==> src/rtl/ring_buffer_scheduler_if.sv <==
// Bundle of requester, completion, ring-buffer and commit signals of the ring buffer scheduler.
// The scheduler takes the slave view; its environment (requesters, ring buffer, committer) the master.
interface ring_buffer_scheduler_if #(
  parameter int unsigned NUM_ENTRIES    = 4,
  parameter int unsigned ENTRY_BITWIDTH = 16
);
  localparam int unsigned IDX_W = (NUM_ENTRIES > 1) ? $clog2(NUM_ENTRIES) : 1;

  logic                      req0_call;
  logic                      req1_call;
  logic [ENTRY_BITWIDTH-1:0] req0_value;
  logic [ENTRY_BITWIDTH-1:0] req1_value;
  logic                      req0_rdy;
  logic                      req1_rdy;
  logic [IDX_W-1:0]          req0_index;
  logic [IDX_W-1:0]          req1_index;

  logic                      complete_call;
  logic [IDX_W-1:0]          complete_index;
  logic [ENTRY_BITWIDTH-1:0] complete_value;

  logic                      rb_alloc_call;
  logic [ENTRY_BITWIDTH-1:0] rb_alloc_value;
  logic                      rb_alloc_rdy;
  logic [IDX_W-1:0]          rb_alloc_index;
  logic                      rb_update_call;
  logic [IDX_W-1:0]          rb_update_index;
  logic [ENTRY_BITWIDTH-1:0] rb_update_value;
  logic                      rb_remove_call;
  logic                      rb_remove_rdy;
  logic                      rb_peek_call;
  logic                      rb_peek_rdy;
  logic [ENTRY_BITWIDTH-1:0] rb_peek_value;

  logic                      commit_valid;
  logic [ENTRY_BITWIDTH-1:0] commit_value;
  logic                      commit_rdy;
  logic [7:0]                commit_count;

  modport slave (
    input  req0_call, req1_call, req0_value, req1_value,
    input  complete_call, complete_index, complete_value,
    input  rb_alloc_rdy, rb_alloc_index, rb_remove_rdy, rb_peek_rdy, rb_peek_value,
    input  commit_rdy,
    output req0_rdy, req1_rdy, req0_index, req1_index,
    output rb_alloc_call, rb_alloc_value, rb_update_call, rb_update_index, rb_update_value,
    output rb_remove_call, rb_peek_call,
    output commit_valid, commit_value, commit_count
  );

  modport master (
    output req0_call, req1_call, req0_value, req1_value,
    output complete_call, complete_index, complete_value,
    output rb_alloc_rdy, rb_alloc_index, rb_remove_rdy, rb_peek_rdy, rb_peek_value,
    output commit_rdy,
    input  req0_rdy, req1_rdy, req0_index, req1_index,
    input  rb_alloc_call, rb_alloc_value, rb_update_call, rb_update_index, rb_update_value,
    input  rb_remove_call, rb_peek_call,
    input  commit_valid, commit_value, commit_count
  );
endinterface

==> src/rtl/ring_buffer_scheduler.sv <==
// Round-robin allocator for two requesters into a ring buffer, with out-of-order completion
// tracking and in-order commit from the ring buffer head.
module ring_buffer_scheduler #(
  parameter int unsigned NUM_ENTRIES    = 4,
  parameter int unsigned ENTRY_BITWIDTH = 16
) (
  input logic                          clk,
  input logic                          reset,
  ring_buffer_scheduler_if.slave       bus
);
  localparam int unsigned IDX_W = (NUM_ENTRIES > 1) ? $clog2(NUM_ENTRIES) : 1;

  logic                   prio_q, prio_d;
  logic [IDX_W-1:0]       head_q, head_d;
  logic [NUM_ENTRIES-1:0] done_q, done_d;
  logic [7:0]             count_q, count_d;

  logic                      req0_rdy, req1_rdy, grant0, grant1;
  logic                      head_done, commit_valid, fire;
  logic [ENTRY_BITWIDTH-1:0] alloc_value, commit_value;

  // The ring buffer only removes when it is non-empty, so its remove_rdy adds no information.
  logic unused_remove_rdy;
  assign unused_remove_rdy = bus.rb_remove_rdy;

  always_comb begin
    req0_rdy     = bus.rb_alloc_rdy & (~prio_q | ~bus.req1_call);
    req1_rdy     = bus.rb_alloc_rdy & (prio_q | ~bus.req0_call);
    grant0       = bus.req0_call & req0_rdy;
    grant1       = bus.req1_call & req1_rdy;
    alloc_value  = '0;
    if (grant0) begin
      alloc_value = bus.req0_value;
    end else if (grant1) begin
      alloc_value = bus.req1_value;
    end
    head_done    = done_q[head_q];
    commit_valid = bus.rb_peek_rdy & head_done;
    commit_value = commit_valid ? bus.rb_peek_value : '0;
    fire         = commit_valid & bus.commit_rdy;
  end

  always_comb begin
    prio_d  = prio_q;
    head_d  = head_q;
    done_d  = done_q;
    count_d = count_q;
    if (grant0) begin
      prio_d = 1'b1;
    end else if (grant1) begin
      prio_d = 1'b0;
    end
    if (bus.complete_call) begin
      done_d[bus.complete_index] = 1'b1;
    end
    // Retire and allocation clears are applied last so they override a same-slot completion.
    if (fire) begin
      done_d[head_q] = 1'b0;
      head_d         = head_q + 1'b1;
      count_d        = count_q + 8'd1;
    end
    if (grant0 | grant1) begin
      done_d[bus.rb_alloc_index] = 1'b0;
    end
  end

  always_ff @(posedge clk) begin
    if (reset) begin
      prio_q  <= 1'b0;
      head_q  <= '0;
      done_q  <= '0;
      count_q <= 8'd0;
    end else begin
      prio_q  <= prio_d;
      head_q  <= head_d;
      done_q  <= done_d;
      count_q <= count_d;
    end
  end

  assign bus.req0_rdy        = req0_rdy;
  assign bus.req1_rdy        = req1_rdy;
  assign bus.req0_index      = bus.rb_alloc_index;
  assign bus.req1_index      = bus.rb_alloc_index;
  assign bus.rb_alloc_call   = grant0 | grant1;
  assign bus.rb_alloc_value  = alloc_value;
  assign bus.rb_update_call  = bus.complete_call;
  assign bus.rb_update_index = bus.complete_index;
  assign bus.rb_update_value = bus.complete_value;
  assign bus.rb_peek_call    = head_done;
  assign bus.rb_remove_call  = fire;
  assign bus.commit_valid    = commit_valid;
  assign bus.commit_value    = commit_value;
  assign bus.commit_count    = count_q;

endmodule

==> src/flat_wrapper.sv <==
// flat-port wrapper written by rule: the top's interface ports become plain ports
module ring_buffer_scheduler_flat 
#(
  parameter int unsigned NUM_ENTRIES    = 4,
  parameter int unsigned ENTRY_BITWIDTH = 16
)
  (clk, reset, bus_req0_call, bus_req1_call, bus_req0_value, bus_req1_value, bus_complete_call, bus_complete_index, bus_complete_value, bus_rb_alloc_rdy, bus_rb_alloc_index, bus_rb_remove_rdy, bus_rb_peek_rdy, bus_rb_peek_value, bus_commit_rdy, bus_req0_rdy, bus_req1_rdy, bus_req0_index, bus_req1_index, bus_rb_alloc_call, bus_rb_alloc_value, bus_rb_update_call, bus_rb_update_index, bus_rb_update_value, bus_rb_remove_call, bus_rb_peek_call, bus_commit_valid, bus_commit_value, bus_commit_count);
  ring_buffer_scheduler_if #(.NUM_ENTRIES(NUM_ENTRIES), .ENTRY_BITWIDTH(ENTRY_BITWIDTH)) bus_i ();
  input logic clk;
  input logic reset;
  input wire logic [$bits(bus_i.req0_call)-1:0] bus_req0_call;
  input wire logic [$bits(bus_i.req1_call)-1:0] bus_req1_call;
  input wire logic [$bits(bus_i.req0_value)-1:0] bus_req0_value;
  input wire logic [$bits(bus_i.req1_value)-1:0] bus_req1_value;
  input wire logic [$bits(bus_i.complete_call)-1:0] bus_complete_call;
  input wire logic [$bits(bus_i.complete_index)-1:0] bus_complete_index;
  input wire logic [$bits(bus_i.complete_value)-1:0] bus_complete_value;
  input wire logic [$bits(bus_i.rb_alloc_rdy)-1:0] bus_rb_alloc_rdy;
  input wire logic [$bits(bus_i.rb_alloc_index)-1:0] bus_rb_alloc_index;
  input wire logic [$bits(bus_i.rb_remove_rdy)-1:0] bus_rb_remove_rdy;
  input wire logic [$bits(bus_i.rb_peek_rdy)-1:0] bus_rb_peek_rdy;
  input wire logic [$bits(bus_i.rb_peek_value)-1:0] bus_rb_peek_value;
  input wire logic [$bits(bus_i.commit_rdy)-1:0] bus_commit_rdy;
  output wire logic [$bits(bus_i.req0_rdy)-1:0] bus_req0_rdy;
  output wire logic [$bits(bus_i.req1_rdy)-1:0] bus_req1_rdy;
  output wire logic [$bits(bus_i.req0_index)-1:0] bus_req0_index;
  output wire logic [$bits(bus_i.req1_index)-1:0] bus_req1_index;
  output wire logic [$bits(bus_i.rb_alloc_call)-1:0] bus_rb_alloc_call;
  output wire logic [$bits(bus_i.rb_alloc_value)-1:0] bus_rb_alloc_value;
  output wire logic [$bits(bus_i.rb_update_call)-1:0] bus_rb_update_call;
  output wire logic [$bits(bus_i.rb_update_index)-1:0] bus_rb_update_index;
  output wire logic [$bits(bus_i.rb_update_value)-1:0] bus_rb_update_value;
  output wire logic [$bits(bus_i.rb_remove_call)-1:0] bus_rb_remove_call;
  output wire logic [$bits(bus_i.rb_peek_call)-1:0] bus_rb_peek_call;
  output wire logic [$bits(bus_i.commit_valid)-1:0] bus_commit_valid;
  output wire logic [$bits(bus_i.commit_value)-1:0] bus_commit_value;
  output wire logic [$bits(bus_i.commit_count)-1:0] bus_commit_count;
  assign bus_i.req0_call = bus_req0_call;
  assign bus_i.req1_call = bus_req1_call;
  assign bus_i.req0_value = bus_req0_value;
  assign bus_i.req1_value = bus_req1_value;
  assign bus_i.complete_call = bus_complete_call;
  assign bus_i.complete_index = bus_complete_index;
  assign bus_i.complete_value = bus_complete_value;
  assign bus_i.rb_alloc_rdy = bus_rb_alloc_rdy;
  assign bus_i.rb_alloc_index = bus_rb_alloc_index;
  assign bus_i.rb_remove_rdy = bus_rb_remove_rdy;
  assign bus_i.rb_peek_rdy = bus_rb_peek_rdy;
  assign bus_i.rb_peek_value = bus_rb_peek_value;
  assign bus_i.commit_rdy = bus_commit_rdy;
  assign bus_req0_rdy = bus_i.req0_rdy;
  assign bus_req1_rdy = bus_i.req1_rdy;
  assign bus_req0_index = bus_i.req0_index;
  assign bus_req1_index = bus_i.req1_index;
  assign bus_rb_alloc_call = bus_i.rb_alloc_call;
  assign bus_rb_alloc_value = bus_i.rb_alloc_value;
  assign bus_rb_update_call = bus_i.rb_update_call;
  assign bus_rb_update_index = bus_i.rb_update_index;
  assign bus_rb_update_value = bus_i.rb_update_value;
  assign bus_rb_remove_call = bus_i.rb_remove_call;
  assign bus_rb_peek_call = bus_i.rb_peek_call;
  assign bus_commit_valid = bus_i.commit_valid;
  assign bus_commit_value = bus_i.commit_value;
  assign bus_commit_count = bus_i.commit_count;
  ring_buffer_scheduler #(.NUM_ENTRIES(NUM_ENTRIES), .ENTRY_BITWIDTH(ENTRY_BITWIDTH)) u_core (.clk(clk), .reset(reset), .bus(bus_i));
endmodule
==> config.mk <==
export PLATFORM = asap7
export DESIGN_NAME = ring_buffer_scheduler_flat
export DESIGN_NICKNAME = d
export VERILOG_FILES = /design/src/rtl/ring_buffer_scheduler_if.sv /design/src/rtl/ring_buffer_scheduler.sv /design/src/flat_wrapper.sv
export SDC_FILE = /design/constraint.sdc
export NUM_CORES = 1
export LEC_CHECK = 0
export BUFFER_PORTS_ARGS = -buffer_cell BUFx2_ASAP7_75t_R
export CAP_MARGIN = 0
export CORE_ASPECT_RATIO = 0.5
export CORE_UTILIZATION = 35
export CORNER = WC
export CTS_CLUSTER_DIAMETER = 30
export CTS_CLUSTER_SIZE = 28
export DETAILED_ROUTE_END_ITERATION = 8
export GPL_TIMING_DRIVEN = 0
export PLACE_DENSITY = 0.78
export SLEW_MARGIN = 15
export SYNTH_ARGS = -nofsm -noshare
export SYNTH_HDL_FRONTEND = slang
export SYNTH_SLANG_ARGS = --single-unit
==> constraint.sdc <==
# times in ps, capacitances in fF
create_clock -name clk -period 404 [get_ports clk]
set_input_delay 20.2 -clock clk [delete_from_list [all_inputs] [get_ports clk]]
set_output_delay 20.2 -clock clk [all_outputs]
set_load 0.5 [all_outputs]
Word-level counts from Yosys, hierarchy flattened
Cells that the tools add are included.
- register bits: 15
- word-level logic and storage cells: 49
- output and inout bits: 69
- bitwise logic cells: 17
- muxes and demuxes: 16
- reduce and logical (&&, ||, !) cells: 4
- add/subtract/negate cells: 2
- $lt $le $gt $ge: 6
- operators by type and width (operator ; number):
    16-bit 2-to-1 mux ; 3
    4-bit 2-to-1 mux ; 3
    2-bit by 3-bit less-than comparator with 1-bit output (second input constant) ; 3
    8-bit by 1-bit adder with 8-bit output (second input constant) ; 1
    4-bit AND ; 2
    4-bit NOT ; 2
    1-bit AND ; 6
    1-bit demux with 2-bit select ; 3
    2-bit by 1-bit greater-or-equal comparator with 1-bit output (second input constant) ; 3
    1-bit 2-to-1 mux ; 6
    4-bit bitwise OR ; 1
    1-bit logical AND ; 3
    1-bit NOT ; 3
    1-bit bitwise OR ; 3
    2-bit by 1-bit adder with 2-bit output (second input constant) ; 1
    1-bit binary-select mux with 2-bit select ; 1
    2-bit nonzero test ; 1

Longest topological paths before layout
Gate-level depths: netlist of the first run.
- word-level depth: 10
- depth in mapped cells: 10
- depth with buffers taken out: 7

Worst setup path after synthesis of the first run
No wires, ideal clock.
- path kind: reg2reg
- start point: reg u_core.head_q[1]
- end point: reg u_core.count_q[4], in the netlist u_core.bus.commit_count[4]
- period minus slack after synthesis: 422.9 ps
- stages on the path, launching flop included: 10
- slack: -18.9 ps
- buffers on the path: 2
- arrival time: 393.4 ps
- setup time: 29.5 ps
- cells stage by stage: DFFHQNx1 -> INVx1 -> OA211x2 -> OA21x2 -> BUFx6f -> NAND2x2 -> INVx4 -> BUFx12f -> NAND3x2 -> AND3x2
- word-level cells in the longest chain between the ends: 4
- RTL lines (item ; RTL line ; text):
    start: declaration ; ring_buffer_scheduler.sv:14 ; logic [IDX_W-1:0] head_q, head_d;
    start signal: assignment ; ring_buffer_scheduler.sv:70 ; head_q <= '0;
    start signal: assignment ; ring_buffer_scheduler.sv:75 ; head_q <= head_d;
    1-bit binary-select mux with 2-bit select ; ring_buffer_scheduler.sv:37 ; head_done = done_q[head_q];
    1-bit 2-to-1 mux (not written as such) ; ring_buffer_scheduler.sv:37 ;
    1-bit AND ; ring_buffer_scheduler.sv:38 ; commit_valid = bus.rb_peek_rdy & head_done;
    1-bit AND ; ring_buffer_scheduler.sv:40 ; fire = commit_valid & bus.commit_rdy;
    named net bus_rb_remove_call ; flat_wrapper.sv:33 ; output wire logic [$bits(bus_i.rb_remove_call)-1:0] bus_rb_remove_call;
    end signal: assignment ; ring_buffer_scheduler.sv:77 ; count_q <= count_d;
    end: declaration ; ring_buffer_scheduler.sv:16 ; logic [7:0] count_q, count_d;
The timed path passes the listed nets, and every way through them passes these cells. The select of a mux whose other input is x is not followed.
A chain may end at the register's enable or synchronous reset.

Final worst setup path of the first run
- start point: reg u_core.head_q[0]
- end point: out bus_rb_remove_call
- word-level cells in the longest chain between the ends: 4
- RTL lines (item ; RTL line):
    1-bit binary-select mux with 2-bit select ; ring_buffer_scheduler.sv:37
    1-bit 2-to-1 mux (not written as such) ; ring_buffer_scheduler.sv:37
    1-bit AND ; ring_buffer_scheduler.sv:38
    1-bit AND ; ring_buffer_scheduler.sv:40
    end: declaration ; flat_wrapper.sv:33
Every way passes these cells. The select of a mux whose other input is x is not followed.

==> results of run 1 <==
## repair_timing
item | 4_1_cts | 5_1_grt
pin swaps | 6 | 4
setup buffers | 10 | 7
hold buffers | 1 | 0
hold endpoints to repair | 2 | 0
setup endpoints to repair | 38 | 35
gates resized for setup | 9 | 2
## power by group through the flow
stage	clock, mW	sequential [mW]	combinational (mW)
6_report	0.0183	0.0362	0.0369
5_1_grt	0.0196	0.0362	0.0388
4_1_cts	0.0185	0.0362	0.0364
3_5_place_dp	0	0.0376	0.0352
3_3_place_gp	0	0.0376	0.0349
2_1_floorplan	0	0.0375	0.0179
## cell usage in the layout (no fill, tap or decap)
cell type,count
OR3x1,3
NOR2x1,2
BUFx12f,1
AND3x2,1
OAI21x1,1
BUFx6f,6
XNOR2x2,2
NAND3x2,1
BUFx4f,1
AND4x1,1
AND3x1,4
OA211x2,8
NAND2x2,2
AOI21x1,4
AO32x1,16
OA21x2,7
AND2x2,21
BUFx2,185
BUFx3,4
INVx4,1
INVx1,21
AO21x1,6
NAND2x1,5
OR4x1,2
AOI211x1,4
DFFHQNx1,15
INVx2,1
OR2x2,3
## sequential cells by signal, summed over array words and instances, names as in the netlist
| name | flops |
|---|---|
| u_core.prio_q | 1 |
| u_core.bus.commit_count | 8 |
| u_core.head_q | 2 |
| u_core.done_q | 4 |
## cells by family (layout without fill, tap and decap cells)
family | count (synthesis) | after routing | synth area share [%]
and+or+nand+nor | 45 | 45 | 21.6
xor gates and xnor gates | 2 | 2 | 1.62
buffers and inverters | 76 | 220 | 27.7
DFF | 15 | 15 | 22.2
AOI/OAI and AO/OA | 46 | 46 | 27.0
## worst paths after layout
path	from	end	cells after the start
max	u_core.head_q[0]$_SDFFE_PP0P_	bus_rb_remove_call	8
min	reset	u_core.head_q[0]$_SDFFE_PP0P_	3
max reg2reg	u_core.head_q[0]$_SDFFE_PP0P_	u_core.bus.commit_count[7]$_SDFFE_PP0P_	10
min reg2reg	u_core.bus.commit_count[5]$_SDFFE_PP0P_	u_core.bus.commit_count[5]$_SDFFE_PP0P_	1
## area by class of cell
type	count	area share, %
Buffer	50	13.0
Tap cell	38	3.51
Sequential cell	15	13.8
Timing Repair Buffer	143	33.8
Clock buffer	4	0.923
Multi-Input combinational cell	93	31.5
Inverter	23	3.37
## layer usage
metal | routed length (µm) | up-vias | global-route usage [%]
M3 | 232 | 198 | 14.0
M4 | 110 | 48 | 5.94
M5 | 36 | 0 | 2.67
M1 | - | 867 | -
M2 | 210 | 1012 | 14.5
M7 | 0 | - | 0
M6 | 0 | 0 | 0
## cell usage after synthesis
master,n
AND2x2,21
AND3x1,4
AND3x2,1
AND4x1,1
AO21x1,6
AO32x1,16
AOI211x1,4
AOI21x1,4
BUFx12f,1
BUFx2,47
BUFx6f,5
DFFHQNx1,15
INVx1,22
INVx4,1
NAND2x1,6
NAND2x2,1
NAND3x2,1
NOR2x1,2
OA211x2,8
OA21x2,7
OAI21x1,1
OR2x2,3
OR3x1,3
OR4x1,2
XNOR2x2,2
## worst max-delay path, delay by kind of cell, from the launching register on
| kind | cells | cell delay (ps) |
|---|---|---|
| and+or+nand+nor | 2 | 39 |
| AOI/OAI and AO/OA | 2 | 105 |
| buffers and inverters | 4 | 106 |
| DFF | 1 | 85 |
==> impl_metrics.csv, run 1 <==
group,metric,value,unit
finish,postLayoutCoreUtil,58.2,%
die,fp.dieW,12.6,µm
sta,fin_crit_sh,104,%
placement,place_hpwl,500,µm
detailed_routing,drc,0,
worst_setup_path,critPathMaxStageDelay,85,ps
cts,clockBufferDepth,2,
pwr,power,0.0913,mW
synthesis,yosysUniqueCellTypes,25,
pwr,p_per_area,2890,nW/µm²
worst_setup_path,cp_common_cell,"BUFx6f",
pwr,p_sw,0.0237,mW
sta,max_slew_margin,71.0,%
synthesis,yosysSeqAreaShare,22.2,%
synthesis,postSynthAreaPerCell,0.107,µm²
detailed_routing,drt_iter0_markers,30,
global_route,grt_usage,7.53,%
outcome,violations,"setup timing",
sta,final-hold-violation-count,0,
placement,dp_slack,-40.7,ps
worst_setup_path,cp-end-kind,"output pin",
detailed_routing,num_vias,2125,
pwr,pwr-share-comb,40.4,%
sta,final.setup_skew,3.26,ps
sta,fmax,2380,MHz
worst_setup_path,cp.required,384,ps
global_route,overflow,0,
finish,diodes,0,
worst_setup_path,rrSetupSlack,-12,ps
global_route,grt_pass1_wl,925,µm
sta,worst_pin_slew,92.9,ps
synthesis,netlist_top_cells_area,"DFFHQNx1 22%, BUFx2 17%, AO32x1 9.5%",
cts,clk_pin_slew,39,ps
finish,drive_above_1_share,74.4,%
finish,fillers,291,
synthesis,synth_fp_nets,261,
die,die-height,7.31,µm
cts,root_buffer,"BUFx2",
synthesis,yosys.area.top_type,"DFFHQNx1",
placement,port_buffers,126,
sta,holdWs,8.71,ps
pwr,pwr-share-clk,20.0,%
synthesis,ys_ff_latch,15,
worst_setup_path,cpMaxStageDelayCell,"DFFHQNx1",
cts,cts_tree,"done",
worst_setup_path,worstPathMaxFanout,6,
run,maxCapViolCount,0,
worst_setup_path,crit_type,"reg2out",
pwr,leakage,501,nW
pwr,vdd_drop_max,1300,µV
sta,tns,-230,ps
finish,multi_input_area,9.96,µm²
finish,nets,406,
detailed_routing,ant_nets,0,
synthesis,ys_warn_count,1,
sta,period_needed,420,ps
worst_setup_path,crit_chain,"BUFx6f > NAND2x1 > OA211x2 > OA21x2 > NAND2x2 > INVx4 > BUFx12f > BUFx6f",
die,core,54.3,µm²
finish,seq_area,4.37,µm²
detailed_routing,viasPerCell,5.81,
sta,setup_viol,23,
detailed_routing,firstDrtPassIters,2,
synthesis,post_synth_instance_area,19.7,µm²
finish,layout.cells.non_filler,366,
finish,postLayoutCellArea,31.6,µm²
cts,cts_sinks,15,
sta,layout_setup_ws,-15.7,ps
cts,clock_latency,62,ps
global_route,grt_max_degree,18,
pwr,swShare,25.9,%
placement,place_inst,348,
cts,h-tree-depth,1,
detailed_routing,avgRoutedWirePerCell,1.61,µm
placement,placedInstanceArea,30.0,µm²
worst_setup_path,critPathLaunchType,"register",
synthesis,synth_top_area_share,22.2,%
die,rows,19,
finish,syn_to_final_growth,60.0,%
pwr,power_frac_seq,39.6,%
die,die-area,92.3,µm²
sta,rsz0062_at_grt,"true",
min_path,hold_class,"in2reg",
outcome,status,"complete, but fails checks",
sta,slew_violations,0,
worst_setup_path,cp.arrival,400,ps
cts,cts_buffers,3,
detailed_routing,drt_wl_total,590,µm
global_route,grt_pass1_vias,2145,
synthesis,syn_inst,184,
die,ios,146,
die,start_util,36.4,%
pwr,p_int,0.0671,mW
placement,place_congestion,0.580,
Note: power is estimated with default switching activity, not from simulation.
==> inputs of run 2 (changes only) <==
Settings changed: CORE_UTILIZATION 35 to 39, PLACE_DENSITY 0.78 to 0.82.
Clock period 404 ps to 388 ps, I/O delays scaled along.
==> run 2 against run 1 <==
Net effect:
- the flow still finishes with violations (setup timing)
- critical path type unchanged
- critical path depth stayed put
- sequential power is 4% higher
- final cell count shrank 1.4%
- largest cell class unchanged
- clock power is 4% higher
- hold slack worse by 4.8 ps
- highest routed layer unchanged
==> impl_metrics.csv, run 2 (synthesis results as in run 1) <==
group,metric,value,unit
finish,fillers,268,
finish,nets,403,
finish,final_common_cell,"BUFx2",
run,maxCapViolCount,0,
detailed_routing,viasPerCell,5.86,
worst_setup_path,cp-end-kind,"output pin",
sta,fin_crit_sh,109,%
worst_setup_path,cp.arrival,404,ps
sta,period_needed,424,ps
worst_setup_path,cp.required,369,ps
die,rows,18,
placement,place_congestion,0.551,
sta,final-hold-violation-count,0,
die,core,48.6,µm²
worst_setup_path,worstPathMaxFanout,6,
finish,layout.cells.non_filler,361,
placement,place_hpwl,490,µm
finish,most-common-layout-cells,"183 x BUFx2, 22 x INVx1, 20 x AND2x2",
pwr,p_sw,0.0246,mW
pwr,power_frac_seq,39.7,%
detailed_routing,ant_nets,0,
worst_setup_path,crit_chain,"BUFx6f > NAND2x1 > OA211x2 > OA21x2 > NAND2x2 > INVx4 > BUFx12f > BUFx6f",
cts,h-tree-depth,1,
pwr,p_per_area,3040,nW/µm²
pwr,leakage,490,nW
detailed_routing,avgRoutedWirePerCell,1.57,µm
sta,slew_violations,0,
die,die-area,84.8,µm²
global_route,overflow,0,
die,die-height,7.03,µm
pwr,p_int,0.0697,mW
worst_setup_path,critPathLaunchType,"register",
sta,fmax,2360,MHz
placement,place_inst,346,
sta,worst_pin_slew,99.9,ps
placement,port_buffers,126,
worst_setup_path,cpMaxStageDelayCell,"DFFHQNx1",
detailed_routing,drt_wl_total,568,µm
die,fp.dieW,12.1,µm
global_route,grt_max_degree,18,
cts,clk_pin_slew,41,ps
cts,clockBufferDepth,2,
detailed_routing,drc,0,
sta,setup_viol,28,
pwr,swShare,26.0,%
sta,final.setup_skew,5.10,ps
cts,cts_buffers,3,
pwr,pwr-share-clk,20.1,%
worst_setup_path,crit_type,"reg2out",
pwr,vdd_drop_max,1300,µV
finish,drive_above_1_share,73.8,%
detailed_routing,num_vias,2114,
global_route,grt_pass1_wl,919,µm
global_route,grt_pass1_vias,2142,
die,ios,146,
sta,rsz0062_at_grt,"true",
pwr,pwr-share-comb,40.2,%
sta,layout_setup_ws,-35.7,ps
outcome,status,"complete, but fails checks",
cts,clock_latency,63,ps
finish,diodes,0,
pwr,power,0.0948,mW
sta,max_slew_margin,68.8,%
worst_setup_path,cp_common_cell,"BUFx6f",
detailed_routing,firstDrtPassIters,3,
global_route,grt_usage,8.13,%
worst_setup_path,critPathMaxStageDelay,86,ps
cts,root_buffer,"BUFx2",
detailed_routing,drt_iter0_markers,22,
outcome,violations,"setup timing",
cts,cts_sinks,15,
die,start_util,40.7,%
cts,cts_tree,"done",
finish,largest_reg_flops,8,
min_path,hold_class,"in2reg",
finish,syn_to_final_growth,58.2,%
[run 2: final cells by class]
cell class	count	area, µm²	area share, %
Timing Repair Buffer	142	10.6	34.0
Multi-Input combinational cell	93	10.0	32.1
Sequential cell	15	4.37	14.0
Buffer	48	3.82	12.2
Inverter	23	1.05	3.36
Tap cell	36	1.05	3.36
Clock buffer	4	0.292	0.934
[run 2: worst paths after layout]
kind | from | to | slack (ps) | depth (start not counted)
worst min-delay path | reset | u_core.head_q[0]$_SDFFE_PP0P_ | 4 | 3
worst min register to register | u_core.bus.commit_count[5]$_SDFFE_PP0P_ | u_core.bus.commit_count[5]$_SDFFE_PP0P_ | 83 | 1
worst max register to register | u_core.head_q[0]$_SDFFE_PP0P_ | u_core.head_q[0]$_SDFFE_PP0P_ | -34 | 10
worst max-delay path | u_core.head_q[0]$_SDFFE_PP0P_ | bus_rb_remove_call | -36 | 8
[run 2: metal layers]
| metal | track usage (%) | wire length (µm) | vias up |
|---|---|---|---|
| M1 | - | - | 861 |
| M2 | 16.2 | 207 | 1008 |
| M3 | 14.1 | 220 | 185 |
| M4 | 6.00 | 97 | 60 |
| M5 | 4.02 | 43 | 0 |
| M6 | 0 | 0 | 0 |
| M7 | 0 | 0 | - |
[run 2: repair_timing]
action | 4_1_cts | 5_1_grt
pin swaps | 10 | 4
hold buffers | 1 | 0
setup buffers | 14 | 1
hold endpoints to repair | 2 | 0
setup endpoints to repair | 38 | 46
gates resized for setup | 10 | 1
[run 2: power by group through the flow]
stage          sequential (mW)  combinational (mW)  clock [mW]
6_report                0.0376              0.0381      0.0191
5_1_grt                 0.0377              0.0402      0.0205
4_1_cts                 0.0376              0.0382      0.0193
3_5_place_dp            0.0392              0.0366           0
3_3_place_gp            0.0392              0.0362           0
2_1_floorplan           0.0391              0.0187           0
[run 2: worst max-delay path, delay by kind of cell (launching register included)]
kind            cells  cell delay (ps)
simple gates        2               42
buf+inv             4              105
flops               1               86
compound gates      2              107
[run 2: stage by stage]
| step | TNS (ps) | setup slack, ps | utilization, % | hold slack (ps) | instance area, µm² |
|---|---|---|---|---|---|
| 6_report | -736 | -35.7 | 64.3 | 3.88 | 31.2 |
| 5_1_grt | -1083 | -48.5 | 64.3 | 4.93 | 31.2 |
| 4_1_cts | -672 | -33.3 | 64.1 | 5.24 | 31.1 |
| 3_5_place_dp | -703 | -62.6 | 61.7 | 56.6 | 30.0 |
| 3_3_place_gp | -533 | -54.0 | 61.7 | 56.7 | 30.0 |
| 2_1_floorplan | -259 | -31.5 | - | 50.6 | 19.7 |
